<file path="src/rtl/ni_inject.sv">
`default_nettype none
// ============================================================================
//  Module   : ni_inject
//  Purpose  : Network-interface transmitter. Buffers flits from the local PE,
//             allocates a free virtual channel per packet (round-robin) and
//             injects flits one at a time into the router's local input port
//             under the per-VC ack/ready/lock feedback.
//  Revision : 1.0  initial release
// ----------------------------------------------------------------------------
//  Ports
//    clk          in   clock
//    reset        in   asynchronous active-low reset
//    pe_data      in   flit from PE; [DW-1:DW-2] = type (01 head, 00 body,
//                      10 tail, 11 single)
//    pe_valid     in   PE flit valid
//    pe_ready     out  FIFO can accept a flit
//    odata        out  flit to router
//    ovalid       out  flit valid to router
//    ovch         out  VC index of the flit
//    iack         in   per-VC flit accepted
//    irdy         in   per-VC buffer space available
//    ilck         in   per-VC owned by another packet
//    busy         out  FSM not idle or FIFO not empty
//    err_proto    out  sticky: body/tail without open packet, or head inside
//                      an open packet
//    err_timeout  out  sticky: no ack within TIMEOUT cycles in SEND
//    pkt_cnt      out  completed packets (wraps)
// ============================================================================
module ni_inject #(
    parameter int ROUTERID   = 0,
    parameter int DATA_WIDTH = 32,
    parameter int VCH        = 4,
    parameter int VCH_NUM    = 2,
    parameter int FIFO_DEPTH = 4,
    parameter int TIMEOUT    = 255
) (
    input  logic                  clk,
    input  logic                  reset,
    input  logic [DATA_WIDTH-1:0] pe_data,
    input  logic                  pe_valid,
    output logic                  pe_ready,
    output logic [DATA_WIDTH-1:0] odata,
    output logic                  ovalid,
    output logic [VCH_NUM-1:0]    ovch,
    input  logic [VCH-1:0]        iack,
    input  logic [VCH-1:0]        irdy,
    input  logic [VCH-1:0]        ilck,
    output logic                  busy,
    output logic                  err_proto,
    output logic                  err_timeout,
    output logic [15:0]           pkt_cnt
);

    localparam int AW = (FIFO_DEPTH > 1) ? $clog2(FIFO_DEPTH) : 1;
    localparam int TW = $clog2(TIMEOUT + 1);
    localparam logic [AW:0]   c_depth   = (AW+1)'(FIFO_DEPTH);
    localparam logic [AW:0]   c_one     = (AW+1)'(1);
    localparam logic [TW-1:0] c_timeout = TW'(TIMEOUT);

    // The router id is informational only; this empty block merely keeps
    // the parameter referenced.
    if (ROUTERID < 0) begin : g_routerid_info
    end

    typedef enum logic [1:0] {
        S_IDLE  = 2'd0,
        S_ALLOC = 2'd1,
        S_SEND  = 2'd2,
        S_HOLD  = 2'd3
    } state_t;

    // ------------------------------------------------------------------
    // PE flit FIFO
    // ------------------------------------------------------------------
    logic [DATA_WIDTH-1:0] r_mem [FIFO_DEPTH];
    logic [AW-1:0]         r_wr_ptr;
    logic [AW-1:0]         r_rd_ptr;
    logic [AW:0]           r_count;
    logic [AW-1:0]         w_rd_ptr_p1;
    logic                  w_full;
    logic                  w_empty;
    logic                  w_push;
    logic                  w_pop;
    logic [DATA_WIDTH-1:0] w_head;
    logic [DATA_WIDTH-1:0] w_head_next;
    logic                  w_head_start;
    logic                  w_head_end;

    // pe_ready depends only on registered occupancy, never on this cycle's pop.
    assign w_full       = (r_count == c_depth);
    assign w_empty      = (r_count == '0);
    assign w_push       = pe_valid & ~w_full;
    assign w_rd_ptr_p1  = r_rd_ptr + 1'b1;
    assign w_head       = r_mem[r_rd_ptr];
    assign w_head_next  = r_mem[w_rd_ptr_p1];
    assign w_head_start = w_head[DATA_WIDTH-2];   // head (01) or single (11)
    assign w_head_end   = w_head[DATA_WIDTH-1];   // tail (10) or single (11)

    always_ff @(posedge clk) begin
        if (w_push) begin
            r_mem[r_wr_ptr] <= pe_data;
        end
    end

    always_ff @(posedge clk or negedge reset) begin
        if (!reset) begin
            r_wr_ptr <= '0;
            r_rd_ptr <= '0;
            r_count  <= '0;
        end else begin
            if (w_push) begin
                r_wr_ptr <= r_wr_ptr + 1'b1;
            end
            if (w_pop) begin
                r_rd_ptr <= w_rd_ptr_p1;
            end
            unique case ({w_push, w_pop})
                2'b10:   r_count <= r_count + 1'b1;
                2'b01:   r_count <= r_count - 1'b1;
                default: r_count <= r_count;
            endcase
        end
    end

    // ------------------------------------------------------------------
    // Round-robin VC pick: first eligible VC at or above rr_ptr, wrapping
    // ------------------------------------------------------------------
    logic [VCH_NUM-1:0] r_rr_ptr;
    logic [VCH-1:0]     w_elig;
    logic               w_found;
    logic [VCH_NUM-1:0] w_pick;

    assign w_elig = irdy & ~ilck;

    always_comb begin
        w_found = 1'b0;
        w_pick  = '0;
        for (int i = 0; i < VCH; i++) begin
            if (!w_found && w_elig[VCH_NUM'((int'(r_rr_ptr) + i) % VCH)]) begin
                w_found = 1'b1;
                w_pick  = VCH_NUM'((int'(r_rr_ptr) + i) % VCH);
            end
        end
    end

    // ------------------------------------------------------------------
    // Injection FSM
    // ------------------------------------------------------------------
    state_t                r_state;
    state_t                w_state_nxt;
    logic                  r_ovalid;
    logic                  w_ovalid_nxt;
    logic [DATA_WIDTH-1:0] r_odata;
    logic [DATA_WIDTH-1:0] w_odata_nxt;
    logic [VCH_NUM-1:0]    r_ovch;
    logic [VCH_NUM-1:0]    w_ovch_nxt;
    logic [VCH_NUM-1:0]    w_rr_nxt;
    logic [TW-1:0]         r_timer;
    logic [TW-1:0]         w_timer_nxt;
    logic [TW-1:0]         w_timer_inc;
    logic                  r_err_proto;
    logic                  w_err_proto_nxt;
    logic                  r_err_timeout;
    logic                  w_err_timeout_nxt;
    logic [15:0]           r_pkt_cnt;
    logic [15:0]           w_pkt_nxt;

    // Timer saturates at TIMEOUT so the sticky flag never re-arms.
    assign w_timer_inc = (r_timer == c_timeout) ? r_timer : r_timer + 1'b1;

    always_ff @(posedge clk or negedge reset) begin
        if (!reset) begin
            r_state       <= S_IDLE;
            r_ovalid      <= 1'b0;
            r_odata       <= '0;
            r_ovch        <= '0;
            r_rr_ptr      <= '0;
            r_timer       <= '0;
            r_err_proto   <= 1'b0;
            r_err_timeout <= 1'b0;
            r_pkt_cnt     <= '0;
        end else begin
            r_state       <= w_state_nxt;
            r_ovalid      <= w_ovalid_nxt;
            r_odata       <= w_odata_nxt;
            r_ovch        <= w_ovch_nxt;
            r_rr_ptr      <= w_rr_nxt;
            r_timer       <= w_timer_nxt;
            r_err_proto   <= w_err_proto_nxt;
            r_err_timeout <= w_err_timeout_nxt;
            r_pkt_cnt     <= w_pkt_nxt;
        end
    end

    always_comb begin
        w_state_nxt       = r_state;
        w_pop             = 1'b0;
        w_ovalid_nxt      = r_ovalid;
        w_odata_nxt       = r_odata;
        w_ovch_nxt        = r_ovch;
        w_rr_nxt          = r_rr_ptr;
        w_timer_nxt       = r_timer;
        w_err_proto_nxt   = r_err_proto;
        w_err_timeout_nxt = r_err_timeout;
        w_pkt_nxt         = r_pkt_cnt;

        unique case (r_state)
            S_IDLE: begin
                if (!w_empty) begin
                    if (w_head_start) begin
                        w_state_nxt = S_ALLOC;
                    end else begin
                        // Orphan body/tail: discard it.
                        w_pop           = 1'b1;
                        w_err_proto_nxt = 1'b1;
                    end
                end
            end

            S_ALLOC: begin
                if (w_found) begin
                    w_ovch_nxt   = w_pick;
                    w_rr_nxt     = VCH_NUM'((int'(w_pick) + 1) % VCH);
                    w_odata_nxt  = w_head;
                    w_ovalid_nxt = 1'b1;
                    w_state_nxt  = S_SEND;
                end else begin
                    w_ovalid_nxt = 1'b0;
                end
            end

            S_SEND: begin
                // The flit in odata is always the FIFO head while in SEND.
                if (iack[r_ovch]) begin
                    w_pop       = 1'b1;
                    w_timer_nxt = '0;
                    if (w_head_end) begin
                        w_pkt_nxt    = r_pkt_cnt + 16'd1;
                        w_ovalid_nxt = 1'b0;
                        w_state_nxt  = S_IDLE;
                    end else if ((r_count > c_one) && irdy[r_ovch]) begin
                        w_odata_nxt = w_head_next;
                    end else begin
                        w_ovalid_nxt = 1'b0;
                        w_state_nxt  = S_HOLD;
                    end
                end else begin
                    w_timer_nxt = w_timer_inc;
                    if (w_timer_inc == c_timeout) begin
                        w_err_timeout_nxt = 1'b1;
                    end
                end
            end

            S_HOLD: begin
                if (!w_empty) begin
                    if (w_head_start) begin
                        // A new packet start inside an open packet: discard it.
                        w_pop           = 1'b1;
                        w_err_proto_nxt = 1'b1;
                    end else if (irdy[r_ovch]) begin
                        w_odata_nxt  = w_head;
                        w_ovalid_nxt = 1'b1;
                        w_state_nxt  = S_SEND;
                    end
                end
            end

            default: begin
                w_state_nxt  = S_IDLE;
                w_ovalid_nxt = 1'b0;
            end
        endcase
    end

    assign pe_ready    = ~w_full;
    assign odata       = r_odata;
    assign ovalid      = r_ovalid;
    assign ovch        = r_ovch;
    assign busy        = (r_state != S_IDLE) | ~w_empty;
    assign err_proto   = r_err_proto;
    assign err_timeout = r_err_timeout;
    assign pkt_cnt     = r_pkt_cnt;

endmodule
`default_nettype wire
</file>
<file path="config.mk">
export PLATFORM = ihp-sg13g2
export DESIGN_NAME = ni_inject
export DESIGN_NICKNAME = d
export VERILOG_FILES = /design/src/rtl/ni_inject.sv
export SDC_FILE = /design/constraint.sdc
export NUM_CORES = 1
export LEC_CHECK = 0
export BUFFER_PORTS_ARGS = -buffer_cell sg13g2_buf_2
export CAP_MARGIN = 10
export CORE_MARGIN = 20
export CORE_UTILIZATION = 36
export CTS_BUF_LIST = sg13g2_buf_8
export CTS_CLUSTER_DIAMETER = 100
export CTS_CLUSTER_SIZE = 7
export DETAILED_ROUTE_END_ITERATION = 10
export SETUP_SLACK_MARGIN = 0.5
export SLEW_MARGIN = 30
export SYNTH_ARGS = -nofsm -noshare
export SYNTH_HDL_FRONTEND = slang
export SYNTH_SLANG_ARGS = --single-unit
</file>
<file path="constraint.sdc">
create_clock -name clk -period 3.43 [get_ports clk]
set_clock_uncertainty 0.1 [all_clocks]
set_input_delay 1.029 -clock clk [delete_from_list [all_inputs] [get_ports clk]]
set_output_delay 1.029 -clock clk [all_outputs]
set_load 0.005 [all_outputs]
</file>
---- Word-level counts from Yosys, hierarchy flattened ----
Memories as Yosys holds them, arrays and structs flattened.
Index checks and enable logic that the tools add are counted.
operators by class
  multiplexer cells ....................... 66
  reduce and logical (&&, ||, !) cells .... 20
  order comparisons ....................... 6
  add/sub/neg operators ................... 10
  bitwise operators ....................... 7
  eq/ne operators ......................... 20
operators with widths
  operator               count
  $mux 32                7
  $pmux 32 s3            1
  $mux 1                 32
  $mux 2                 13
  $ne 2x2->1 const B     11
  $add 16x1->16 const B  1
  $eq 8x8->1 const B     2
  $lt 2x4->1 const B     4
  $mux 8                 2
  $reduce_and 8->1       2
  $bmux 1 s2             6
  $add 2x1->2 const B    4
  $add 8x1->8 const B    1
  $pmux 2 s4             1
  $eq 2x2->1 const B     3
  $pmux 1 s3             2
  $pmux 3 s2             1
  $reduce_and 3->1       2
  $reduce_and 6->1       1
  $reduce_bool 2->1      3
  $reduce_and 5->1       1
  $add 2x2->2 const B    2
  $and 4x4->4            1
  $eq 2x1->1 const B     2
  17 further kinds       24
storage, ports and cells
  input bits .............................. 47
  memories kept ........................... 1
  output and inout port bits .............. 55
  logic and storage cells ................. 142
  bits in writable memories ............... 128
  bits in registers ....................... 72
memories
  name   depth  width  read ports  clocked after memory_dff  wr ports  line  RTL
  r_mem  4      32     2           0                         1         75    logic [DATA_WIDTH-1:0] r_mem [FIFO_DEPTH];

---- Depth between registers and ports, before layout ----
Gate-level depths: netlist of the first run.
  depth in word-level cells ............... 17
  gate-level depth with buffers ........... 9

---- Least setup slack after synthesis of the first run ----
Ideal clock, no wire load.
  path type ............................... input -> register
  start point ............................. in iack[3]
  end point ............................... reg r_count[2]
  cell stages on the path ................. 7
  library setup time ...................... 0.127 ns
  arrival time ............................ 1.861 ns
  setup slack ............................. 1.342 ns
  path through ............................ mux4_1 -> and2_1 -> buf_2 -> or3_1 -> buf_4 -> mux2_1 -> nand3b_1
on the way
  cells in the longest elaborated chain, start to end .. 6
ends and longest elaborated chain
  what                                             line  RTL
  from (decl)                                      45    input logic [VCH-1:0] iack,
  $bmux 1 s2 (*)                                   234   if (iack[r_ovch]) begin
  $mux 1 (implied by the code) (*)                 234
  $mux 1 (*)                                       234
  $pmux 1 s3 (*)                                   207   unique case (r_state)
  $eq 2x1->1 or $eq 2x2->1 (tied branches)         117   unique case ({w_push, w_pop})
  $pmux 3 s2 or $reduce_bool 2->1 (tied branches)  -
  to (signal assigned)                             118   2'b10: r_count <= r_count + 1'b1;
  to (signal assigned)                             119   2'b01: r_count <= r_count - 1'b1;
  to (signal assigned)                             120   default: r_count <= r_count;
  to (decl)                                        78    logic [AW:0] r_count;
Every way passes the cells marked *; elsewhere a longest branch is shown, timed or not. The select of a mux whose other input is x is not followed.
A chain may end at the register's enable or synchronous reset.

---- Worst setup path after layout of the first run ----
  start point ............................. in ilck[0]
  end point ............................... reg r_odata[29] (netlist: odata[29])
on the way
  cells in the longest elaborated chain, start to end .. 17
ends and longest elaborated chain
  what                                        line  RTL
  from (decl)                                 47    input logic [VCH-1:0] ilck,
  $not 4->4 (*)                               133   assign w_elig = irdy & ~ilck;
  $and 4x4->4 (*)                             133
  $bmux 1 s2                                  139   if (!w_found && w_elig[VCH_NUM'((int'(r_rr_ptr) + i) % VCH)]) begin
  $mux 1 (implied by the code) (2 in series)  139
  $mux 1                                      139
  $logic_not 1->1                             139
  $logic_and 1x1->1                           139
  $mux 1                                      139
  $logic_not 1->1                             139
  $logic_and 1x1->1                           139
  $mux 1                                      139
  $logic_not 1->1                             139
  $logic_and 1x1->1                           139
  $mux 1 (*)                                  139
  $ne 2x2->1 (no line) (*)                    -
  $reduce_and 8->1 (no line) (*)              -
  to (signal assigned)                        185   r_odata <= w_odata_nxt;
  to (decl)                                   153   logic [DATA_WIDTH-1:0] r_odata;
Marked as above.

==> metrics.md, run 1 <==
| Metric | Value |
|---|---|
| Root Buffer | buf_8 |
| Post-CTS sizing | 0 |
| Final worst-path cycle share | 66.5% |
| Postcts setup bufs | 0 |
| First DRT Iteration DRCs | 378 |
| Die span in x | 273 um |
| Global Route Usage Sum | 6.27% |
| Worst hold path class | reg2reg |
| Setup Viol. Count Final | 0 |
| Synth top area share | 50.0% |
| Max Cap Viol | 0 |
| Crit path cell chain | buf_2 > nand2b_1 > nand4_1 > nand2_1 > nand3_1 > buf_2 > buf_4 > mux2_1 |
| Crit path largest cell delay | 0.31 ns |
| Die Height | 273 um |
| CP required | 3.52 ns |
| Bufs on Longest Clock Path | 3 |
| Worst reg-to-reg path cell count | 8 |
| Hold Path Depth | 1 |
| Post-CTS Hold Buffers | 0 |
| Avg Inst Size Synth | 19.9 um^2 |
| Total negative slack | 0 ns |
| WL final | 35,500 um |
| H-tree depth | 5 |
| FMAX | 438 MHz |
| Vias in the first global route | 8,237 |
| Pre-CTS WS | 0.767 ns |
| Hold slack | 0.184 ns |
| I/O Pins | 102 |
| CTS Buf Count | 49 |
| Post-Place Cells | 1,243 |
| Least-Margin Pin Slew | 0.463 ns |
| Tapcell Cnt | 0 |
| Hold Startpoint | pkt_cnt[15]$_DFFE_PN0P_ |
| Routability Congestion | 0.486 |
| Most frequent CP cell | buf_2 |
| Hold Crit Endpoint | pkt_cnt[15]$_DFFE_PN0P_ |
| Pleak | 2.09 uW |
| CP Max Fanout | 8 |
| Core box area | 53,700 um^2 |
| Port bufs | 101 |
| Crit path time final | 2.28 ns |
| Ys Warns | 1 |
| Fill cells | 3,216 |
| Largest net degree at the start of global routing | 17 |
| Synthesis-to-layout area growth | 14.3% |
| Fraction of layout cells with a size suffix above 1 | 12.5% |
| Worst EP arrival | 2.37 ns |
| Unrepaired setup endpoints after global routing | false |
| Share of the yosys chip area belonging to registers | 50.0% |
| RR Startpoint | r_rd_ptr[0]$_DFFE_PN0P_ |
| CP Capture Type | flop |
| Most area-hungry cell type in the Yosys netlist | dfrbpq_1 |
| PwrDens | 473 nW/um^2 |
| Final core occ | 41.7% |
| Flops & latches, synth | 200 |
| Setup Crit Path Kind | in2reg |
| Post-DP HPWL | 27,300 um |
| Setup WS post-layout | 1.15 ns |
| DRC | 0 |
| Worst VDD drop | 7.15 mV |
| First-pass GRT wire length | 55,100 um |
| Vias | 7,776 |
| Wirelength per Cell | 27.3 um |
| Failing checks | fanout limit |
| Ranking of synthesized cells by area | dfrbpq_1 50%, mux2_1 18%, or3_1 4.3%, nor3_1 3.1%, nor2_1 2.9% |
| Row count | 61 |
| Number of vias per cell | 5.98 |
| Synth unique cells | 35 |
| Slew Limit Fails | 0 |
| CP max stage cell | nand3_1 |
| Max-fanout violation count | 1 |
| Worst R2R End | odata[29]$_DFFE_PN0P_ |
| Total congestion overflow | 0 |
| Status | finished with violations |
| CTS Sinks | 200 |
| Fin. Hold Viols | 0 |
| Initial antenna violation count | 0 |
| Mapped Area | 19,600 um^2 |
| Reg2Reg Setup Slack | 1.35 ns |
| Worst-path clk slew | 0.03 ns |
| Cell count after synthesis | 984 |
| Final net count | 1,341 |
| Diode count | 0 |
| Footprint of the multi-input gates | 8630 um^2 |
| ANT nets after route | 0 |
| Initial Utilization | 36.5% |
| Number of detailed-route iterations in the first pass | 4 |
| CP startpoint kind | input port |
| CTS tree | built |
| Final Instance Count excl. Fillers | 1,300 |
| Worst skew pair latency | 0.31 ns |
| Register area | 9800 um^2 |
| Die area | 74,700 um^2 |
| Normalized max-slew margin | 81.5% |
==> worst max path at each step <==
| stage | from | to | slack, ns | cells past startpoint |
|---|---|---|---|---|
| after CTS | ilck[0] | odata[23]$_DFFE_PN0P_ | 1.11 | 8 |
| after global routing | ilck[0] | odata[27]$_DFFE_PN0P_ | 1.00 | 8 |
| after floorplan | iack[3] | r_count[2]$_DFFE_PN0P_ | 1.34 | 7 |
| final | ilck[0] | odata[29]$_DFFE_PN0P_ | 1.15 | 8 |
| after global placement | ilck[0] | odata[23]$_DFFE_PN0P_ | 0.84 | 8 |
| after detailed placement | ilck[0] | odata[27]$_DFFE_PN0P_ | 0.77 | 8 |
==> flip-flops by register name, summed over array words and instances, names as in the netlist <==
name / flops
err_proto: 1
err_timeout: 1
odata: 32
ovalid: 1
ovch: 2
pkt_cnt: 16
r_count: 3
r_mem: 128
r_rd_ptr: 2
r_rr_ptr: 2
r_state: 2
r_timer: 8
r_wr_ptr: 2
==> Yosys cell counts (all sizes together) <==
| library cell | count |
|---|---|
| xnor2 | 15 |
| mux2 | 199 |
| a22oi | 38 |
| a21o | 35 |
| mux4 | 4 |
| tiehi | 1 |
| nor2 | 78 |
| a221oi | 3 |
| a21oi | 15 |
| o21ai | 17 |
| nand3b | 5 |
| dfrbpq | 200 |
| and2 | 2 |
| nor2b | 8 |
| and4 | 4 |
| or2 | 4 |
| buf | 85 |
| inv | 13 |
| nand3 | 41 |
| or3 | 67 |
| nand4 | 5 |
| nor3 | 68 |
| nor4 | 6 |
| xor2 | 7 |
| nand2 | 25 |
| nand2b | 39 |
==> worst max-delay path, delay by kind of cell <==
family        cells  cell delay (ns)
simple gates      4             0.78
mux               1             0.14
buf+inv           3             0.41
==> stage by stage <==
stage / power, uW / cell area, um^2
floorplan: 8170 / 20500
global placement: 8830 / 21200
detailed placement: 8940 / 21200
CTS: 10700 / 22400
global route: 11200 / 22400
finish: 10600 / 22400
==> per-layer routing <==
layer	up-vias	routed length, um	GRT usage [%]
Metal2	3517	18700	15.2
Metal1	4155	-	-
Metal5	-	0	0
Metal4	0	574	0.0290
Metal3	104	16300	10.3
==> report_power, final <==
group / total (uW) / switching [uW] / internal, uW
combinational: 3730 / 1700 / 2030
clock: 1710 / 656 / 1050
sequential: 5160 / 504 / 4660
==> layout make-up <==
class	instances	area share [%]
clock buffers	49	5.16
flip-flops and latches	200	43.7
tie cells	128	4.15
multi-input cells	685	38.5
clock inverters	8	0.194
repair buffers	217	7.94
inverters	13	0.324
==> logic make-up after synthesis <==
group,count (synthesis),share of synthesized area [%]
flops,200,50.0
other cells,1,0.0370
xor+xnor,22,1.63
compound gates,108,6.07
buf+inv,98,5.96
mux,203,19.2
simple gates,352,17.1
==> cell usage in the layout (no fill, tap or decap), drive strengths merged <==
cell      n
dfrbpq  200
or2       4
nor3     68
nor4      6
o21ai    17
nand2    25
and4      4
a221oi    3
nand3    41
a22oi    38
nor2b     8
xnor2    15
nand2b   39
buf     266
xor2      7
and2      2
or3      67
a21o     35
inv      21
mux2    199
nor2     78
a21oi    15
tiehi   128
nand3b    5
mux4      4
nand4     5
Power figures use the tool's default switching activity.
==> run 2, diff against run 1 <==
clock period = 2.1 ns   (was 3.43 ns; I/O delays follow)
==> run 2 against run 1 <==
The flow still finishes with violations (fanout limit). Cell area grew 3.4%. Sequential share of layout area shrank 1.4 points. Sequential power grew 63%. Critical path depth shrank 5. Die area is the same. Count of clock-buffer cells in the layout is the same. Hold slack lost 0.0059 ns. Critical path type is now reg2out. Critical endpoint is now busy. Largest cell class unchanged. Largest power group unchanged.
==> metrics.md, run 2 (same netlist as run 1, synthesis figures left out) <==
| Metric | Value |
|---|---|
| Slew Limit Fails | 0 (unchanged) |
| PwrDens | 777 nW/um^2 (was 473 nW/um^2) |
| Least-Margin Pin Slew | 0.336 ns (was 0.463 ns) |
| Final net count | 1,375 (was 1,341) |
| Total congestion overflow | 0 (unchanged) |
| Most frequent cells in the layout | 199 x mux2_1, 193 x dfrbpq_1, 135 x buf_2, 128 x tiehi, 91 x buf_1 (was 200 x dfrbpq_1, 199 x mux2_1, 128 x tiehi, 110 x buf_1, 105 x buf_2) |
| Initial antenna violation count | 0 (unchanged) |
| Setup WS post-layout | 0.504 ns (was 1.15 ns) |
| I/O Pins | 102 (unchanged) |
| Failing checks | fanout limit (unchanged) |
| CP bufs+invs | 1 (was 3) |
| Number of vias per cell | 5.92 (was 5.98) |
| Setup Crit Path Kind | reg2out (was in2reg) |
| Worst reg-to-reg path cell count | 9 (was 8) |
| DRC | 0 (unchanged) |
| Fin. Hold Viols | 0 (unchanged) |
| Hold Startpoint | pkt_cnt[15]$_DFFE_PN0P_ (unchanged) |
| Worst hold path class | reg2reg (unchanged) |
| Max FFs per register | 128 (unchanged) |
| Wirelength per Cell | 27.5 um (was 27.3 um) |
| Hold slack | 0.178 ns (was 0.184 ns) |
| Diode count | 0 (unchanged) |
| H-tree depth | 5 (unchanged) |
| CP Max Fanout | 6 (was 8) |
| Worst R2R End | odata[17]$_DFFE_PN0P_ (was odata[29]$_DFFE_PN0P_) |
| CTS tree | built (unchanged) |
| Port bufs | 101 (unchanged) |
| Status | finished with violations (unchanged) |
| Number of detailed-route iterations in the first pass | 4 (unchanged) |
| Die Height | 273 um (unchanged) |
| Area post-placement | 21,400 um^2 (was 21,200 um^2) |
| Vias | 7,899 (was 7,776) |
| Worst EP arrival | 0.87 ns (was 2.37 ns) |
| CP Capture Type | output pin (was flop) |
| Crit path time final | 1.60 ns |
| Synthesis-to-layout area growth | 18.2% (was 14.3%) |
| Unrepaired setup endpoints after global routing | true (was false) |
| Setup Viol. Count Final | 0 (unchanged) |
| CP max stage cell | dfrbpq_2 (was nand3_1) |
| Post-CTS Hold Buffers | 0 (unchanged) |
| CP startpoint kind | flop (was input port) |
| Worst-path clk slew | 0.03 ns (about the same) |
| Max-fanout violation count | 1 (unchanged) |
| Die area | 74,700 um^2 (unchanged) |
| Top reg by flops | r_mem (unchanged) |
| Worst VDD drop | 13.6 mV (was 7.15 mV) |
| Hold Path Depth | 1 (unchanged) |
| Reg2Reg Setup Slack | 0.57 ns (was 1.35 ns) |
| Die span in x | 273 um (unchanged) |
| WL final | 36,600 um (was 35,500 um) |
| Commonest non-fill, non-tap cell in the layout | mux2_1 (was dfrbpq_1) |
| Fill cells | 3,179 (was 3,216) |
| First-pass GRT wire length | 56,000 um (was 55,100 um) |
| Family with the most delay on the worst path | simple AND/OR/NAND/NOR gates (unchanged) |
| Worst skew pair latency | 0.31 ns (about the same) |
| Fraction of layout cells with a size suffix above 1 | 17.2% (was 12.5%) |
| Tapcell Cnt | 0 (unchanged) |
| Hold Crit Endpoint | pkt_cnt[15]$_DFFE_PN0P_ (unchanged) |
| CTS Sinks | 200 (unchanged) |
| ANT nets after route | 0 (unchanged) |
| RR Startpoint | r_rd_ptr[0]$_DFFE_PN0P_ (unchanged) |
| Post-DP HPWL | 27,200 um (was 27,300 um) |
| Root Buffer | buf_8 (unchanged) |
| Crit path largest cell delay | 0.21 ns (was 0.31 ns) |
| Routability Congestion | 0.486 (about the same) |
| CP required | 1.37 ns (was 3.52 ns) |
| Largest net degree at the start of global routing | 17 (unchanged) |
| Pre-CTS WS | -0.0616 ns (was 0.767 ns) |
| Crit path cell chain | nor3_2 > nand3b_1 > buf_2 (was buf_2 > nand2b_1 > nand4_1 > nand2_1 > nand3_1 > buf_2 > buf_4 > mux2_1) |
| Metal2 usage | 15.2% (about the same) |
| Global Route Usage Sum | 6.41% (was 6.27%) |
| Bufs on Longest Clock Path | 3 (unchanged) |
| Initial Utilization | 36.5% (unchanged) |
| First DRT Iteration DRCs | 327 (was 378) |
| FMAX | 626 MHz |
| GR peak layer | Metal2 (unchanged) |
| Normalized max-slew margin | 86.6% (was 81.5%) |
| GR Util Metal4 | 0% (was 0.0290%) |
| Final worst-path cycle share | 76.0% |
| Vias in the first global route | 8,189 (was 8,237) |
| Post-Layout Inst Area | 23,200 um^2 (was 22,400 um^2) |
| Max Cap Viol | 0 (unchanged) |
| Core box area | 53,700 um^2 (unchanged) |
| CTS Buf Count | 49 (unchanged) |
| Pleak | 2.05 uW (was 2.09 uW) |
| Row count | 61 (unchanged) |
| GRT Metal3 Usage | 10.9% (was 10.3%) |
| Total negative slack | 0 ns (unchanged) |
run 2: what timing repair did:
action,CTS,global route
resized for setup,39,35
setup buffers,10,13
pin swaps,4,7
endpoints found under the setup margin,57,60
run 2: worst register-to-register path, stage by stage, from the launching register on:
cell and delay [ns]:
dfrbpq_2 0.23, buf_4 0.14, buf_4 0.13, buf_4 0.12, buf_2 0.10, buf_2 0.12
nor3_1 0.06, a21o_1 0.11, a22oi_1 0.16, mux2_1 0.14
run 2: cell type report:
class	instances	area, um^2	area share, %
Tie cell	128	929	4.01
Clock inverter	8	43.5	0.188
Sequential cell	200	9810	42.3
Clock buffer	49	1160	4.99
Inverter	13	78.0	0.337
Timing Repair Buffer	251	2510	10.8
Multi-Input combinational cell	685	8650	37.3
run 2: through the flow:
stage / utilization, % / total power (uW) / instances
2_1_floorplan: - / 13300 / 1111
3_3_place_gp: 39.8 / 14500 / 1254
3_5_place_dp: 39.8 / 14700 / 1254
4_1_cts: 42.5 / 17800 / 1321
5_1_grt: 43.2 / 19000 / 1334
6_report: 43.2 / 18000 / 1334
run 2: per-layer routing:
| metal | wire (um) | up-vias |
|---|---|---|
| Metal2 | 19100 | 3553 |
| Metal3 | 16900 | 117 |
| Metal5 | 0 | - |
| Metal1 | - | 4229 |
| Metal4 | 584 | 0 |
run 2: worst max path at each step:
stage	cells after the start	to	slack, ns	from
floorplan	7	r_count[2]$_DFFE_PN0P_	0.42	iack[3]
CTS	9	odata[17]$_DFFE_PN0P_	0.50	r_rd_ptr[0]$_DFFE_PN0P_
global placement	8	odata[15]$_DFFE_PN0P_	0.009	irdy[0]
finish	3	busy	0.50	r_count[1]$_DFFE_PN0P_
global route	3	busy	0.42	r_count[1]$_DFFE_PN0P_
detailed placement	8	odata[17]$_DFFE_PN0P_	-0.06	irdy[0]
run 2: power breakdown:
| part | total [uW] | internal, uW | switching (uW) |
|---|---|---|---|
| registers | 8410 | 7630 | 787 |
| clock network | 2800 | 1720 | 1080 |
| logic | 6780 | 3820 | 2960 |
| total | 18000 | 13200 | 4820 |
==> run 3, diff against run 2 <==
clock period = 1.6 ns   (was 2.1 ns; I/O delays follow)
==> run 3 against run 2 <==
The run still ends with fanout limit unresolved. Sequential power rose by 33%. Cell area rose by 11%. Critical path depth rose by 5. Count of clock-buffer cells in the layout did not move. Combinational power rose by 59%. Highest routed layer unchanged.
==> metrics.md, run 3 (same netlist as run 1, synthesis figures left out) <==
| Metric | Value |
|---|---|
| DRC | 0 (unchanged) |
| Worst hold path class | reg2reg (unchanged) |
| Fin. Hold Viols | 0 (unchanged) |
| Commonest non-fill, non-tap cell in the layout | mux2_1 (unchanged) |
| Hold Path Depth | 1 (unchanged) |
| First DRT Iteration DRCs | 359 (was 327) |
| Die span in x | 273 um (unchanged) |
| Top reg by flops | r_mem (unchanged) |
| Footprint of the multi-input gates | 8740 um^2 (was 8650 um^2) |
| Core box area | 53,700 um^2 (unchanged) |
| Failing checks | fanout limit (unchanged) |
| Reg2Reg Setup Slack | 0.08 ns (was 0.57 ns) |
| CTS tree | built (unchanged) |
| Bufs on Longest Clock Path | 3 (unchanged) |
| Row count | 61 (unchanged) |
| Pleak | 1.95 uW (was 2.05 uW) |
| Number of vias per cell | 5.78 (was 5.92) |
| WL final | 39,100 um (was 36,600 um) |
| Cell Int Power | 18,900 uW (was 13,200 uW) |
| Die Height | 273 um (unchanged) |
| Final net count | 1,506 (was 1,375) |
| CP Capture Type | flop (was output pin) |
| Max-fanout violation count | 1 (unchanged) |
| H-tree depth | 5 (unchanged) |
| Share of total power in combinational logic | 42.0% (was 37.7%) |
| Hold slack | 0.172 ns (was 0.178 ns) |
| Routability Congestion | 0.486 (about the same) |
| Port bufs | 101 (unchanged) |
| Most frequent cells in the layout | 199 x mux2_1, 174 x buf_1, 145 x dfrbpq_1, 128 x buf_2, 128 x tiehi (was 199 x mux2_1, 193 x dfrbpq_1, 135 x buf_2, 128 x tiehi, 91 x buf_1) |
| Normalized max-slew margin | 90.0% (was 86.6%) |
| FMAX | 656 MHz |
| Worst reg-to-reg path cell count | 8 (was 9) |
| Worst VDD drop | 21.1 mV (was 13.6 mV) |
| CP Max Fanout | 8 (was 6) |
| Die area | 74,700 um^2 (unchanged) |
| Worst EP arrival | 1.61 ns (was 0.87 ns) |
| Hold Startpoint | pkt_cnt[3]$_DFFE_PN0P_ (was pkt_cnt[15]$_DFFE_PN0P_) |
| Sequential Power Share | 43.6% (was 46.7%) |
| Diode count | 0 (unchanged) |
| Pwr Total | 25,700 uW (was 18,000 uW) |
| Crit path time final | 1.52 ns |
| Register area | 9900 um^2 (was 9810 um^2) |
| CTS Buf Count | 49 (unchanged) |
| Least-Margin Pin Slew | 0.250 ns (was 0.336 ns) |
| Worst-path clk slew | 0.03 ns (about the same) |
| Post-DP HPWL | 28,500 um (was 27,200 um) |
| Total congestion overflow | 0 (unchanged) |
| I/O Pins | 102 (unchanged) |
| CP required | 1.69 ns (was 1.37 ns) |
| Max Cap Viol | 0 (unchanged) |
| RR Startpoint | r_rd_ptr[0]$_DFFE_PN0P_ (unchanged) |
| Status | finished with violations (unchanged) |
| Vias | 8,468 (was 7,899) |
| Unrepaired setup endpoints after global routing | true (unchanged) |
| Synthesis-to-layout area growth | 30.8% (was 18.2%) |
| CP startpoint kind | flop (unchanged) |
| Largest net degree at the start of global routing | 17 (unchanged) |
| Setup Crit Path Kind | reg2reg (was reg2out) |
| Root Buffer | buf_8 (unchanged) |
| Fraction of layout cells with a size suffix above 1 | 23.6% (was 17.2%) |
| Switching power | 6820 uW (was 4820 uW) |
| Number of detailed-route iterations in the first pass | 4 (unchanged) |
| Slew Limit Fails | 0 (unchanged) |
| Worst skew pair latency | 0.31 ns (about the same) |
| Final worst-path cycle share | 95.2% |
| Tapcell Cnt | 0 (unchanged) |
| CTS Sinks | 200 (unchanged) |
| Post-CTS Hold Buffers | 0 (unchanged) |
| Max FFs per register | 128 (unchanged) |
| Hold Crit Endpoint | pkt_cnt[3]$_DFFE_PN0P_ (was pkt_cnt[15]$_DFFE_PN0P_) |
| Global Route Usage Sum | 6.67% (was 6.41%) |
| PwrDens | 1000 nW/um^2 (was 777 nW/um^2) |
| Sw Ratio | 26.5% (was 26.8%) |
| Vias in the first global route | 8,695 (was 8,189) |
| Worst R2R End | odata[18]$_DFFE_PN0P_ (was odata[17]$_DFFE_PN0P_) |
| Initial antenna violation count | 0 (unchanged) |
| Fill cells | 3,050 (was 3,179) |
| Wirelength per Cell | 26.7 um (was 27.5 um) |
| Initial Utilization | 36.5% (unchanged) |
| ANT nets after route | 0 (unchanged) |
| Setup Viol. Count Final | 0 (unchanged) |
| Clock power frac | 14.5% (was 15.6%) |
| First-pass GRT wire length | 58,800 um (was 56,000 um) |
[run 3: cell count changes in the layout (fill, tap and decap cells not counted), moves of 7 or more]
| cell | delta |
|---|---|
| buf_1 | +83 |
| buf_16 | +19 |
| buf_2 | -7 |
| buf_8 | +41 |
| dfrbpq_1 | -48 |
| dfrbpq_2 | +48 |
| nand2_1 | -7 |
| nand2_2 | +7 |
[run 3: layout make-up]
| cell class | instances | share of cell area [%] |
|---|---|---|
| Clock inverter | 8 | 0.170 |
| Timing Repair Buffer | 382 | 18.7 |
| Inverter | 13 | 0.304 |
| Multi-Input combinational cell | 685 | 34.1 |
| Sequential cell | 200 | 38.6 |
| Clock buffer | 49 | 4.51 |
| Tie cell | 128 | 3.62 |
[run 3: worst max path at each step]
stage	start	to	depth (start not counted)
finish	r_rd_ptr[0]$_DFFE_PN0P_	odata[18]$_DFFE_PN0P_	8
global route	r_rd_ptr[0]$_DFFE_PN0P_	odata[18]$_DFFE_PN0P_	8
CTS	r_state[0]$_DFFE_PN0P_	busy	3
detailed placement	irdy[2]	odata[15]$_DFFE_PN0P_	8
global placement	irdy[3]	odata[13]$_DFFE_PN0P_	8
floorplan	iack[3]	r_count[2]$_DFFE_PN0P_	7
[run 3: what timing repair did]
action	CTS	global route
setup buffers	71	47
pin swaps	13	21
resized for setup	137	60
hold endpoints to repair	0	0
endpoints found under the setup margin	250	252
[run 3: power groups by stage]
stage,sequential (uW),combinational [uW],clock [uW]
final,11200,10800,3710
after global routing,11400,11700,3990
after CTS,11200,10000,3770
after detailed placement,11100,8940,0
after global placement,11100,8680,0
after floorplan,10700,6910,0
[run 3: layer usage]
metal   vias to the layer above  GRT usage (%)  wire [um]
Metal3                      146           10.9      17300
Metal4                        0          0.156        871
Metal2                     3816           16.2      21000
Metal5                        -              0          0
Metal1                     4506              -          -
[run 3: critical path: stages (launching register included)]
cell and delay [ns]:
dfrbpq_2 0.23, mux4_1 0.29, nand3b_1 0.15, or3_1 0.15
nand3_1 0.05, buf_4 0.12, buf_16 0.09, buf_16 0.07
mux2_1 0.16
[run 3: stage by stage]
step / std cells / setup TNS, ns / setup WS, ns / util [%] / area (um^2)
after floorplan: 1111 / 0 / 0.0687 / - / 20700
after global placement: 1290 / -4.08 / -0.154 / 41.2 / 22100
after detailed placement: 1290 / -4.66 / -0.175 / 41.2 / 22100
after CTS: 1418 / 0 / 0.0763 / 46.2 / 24800
after global routing: 1465 / 0 / 0.00405 / 47.8 / 25600
final: 1465 / 0 / 0.0764 / 47.8 / 25600
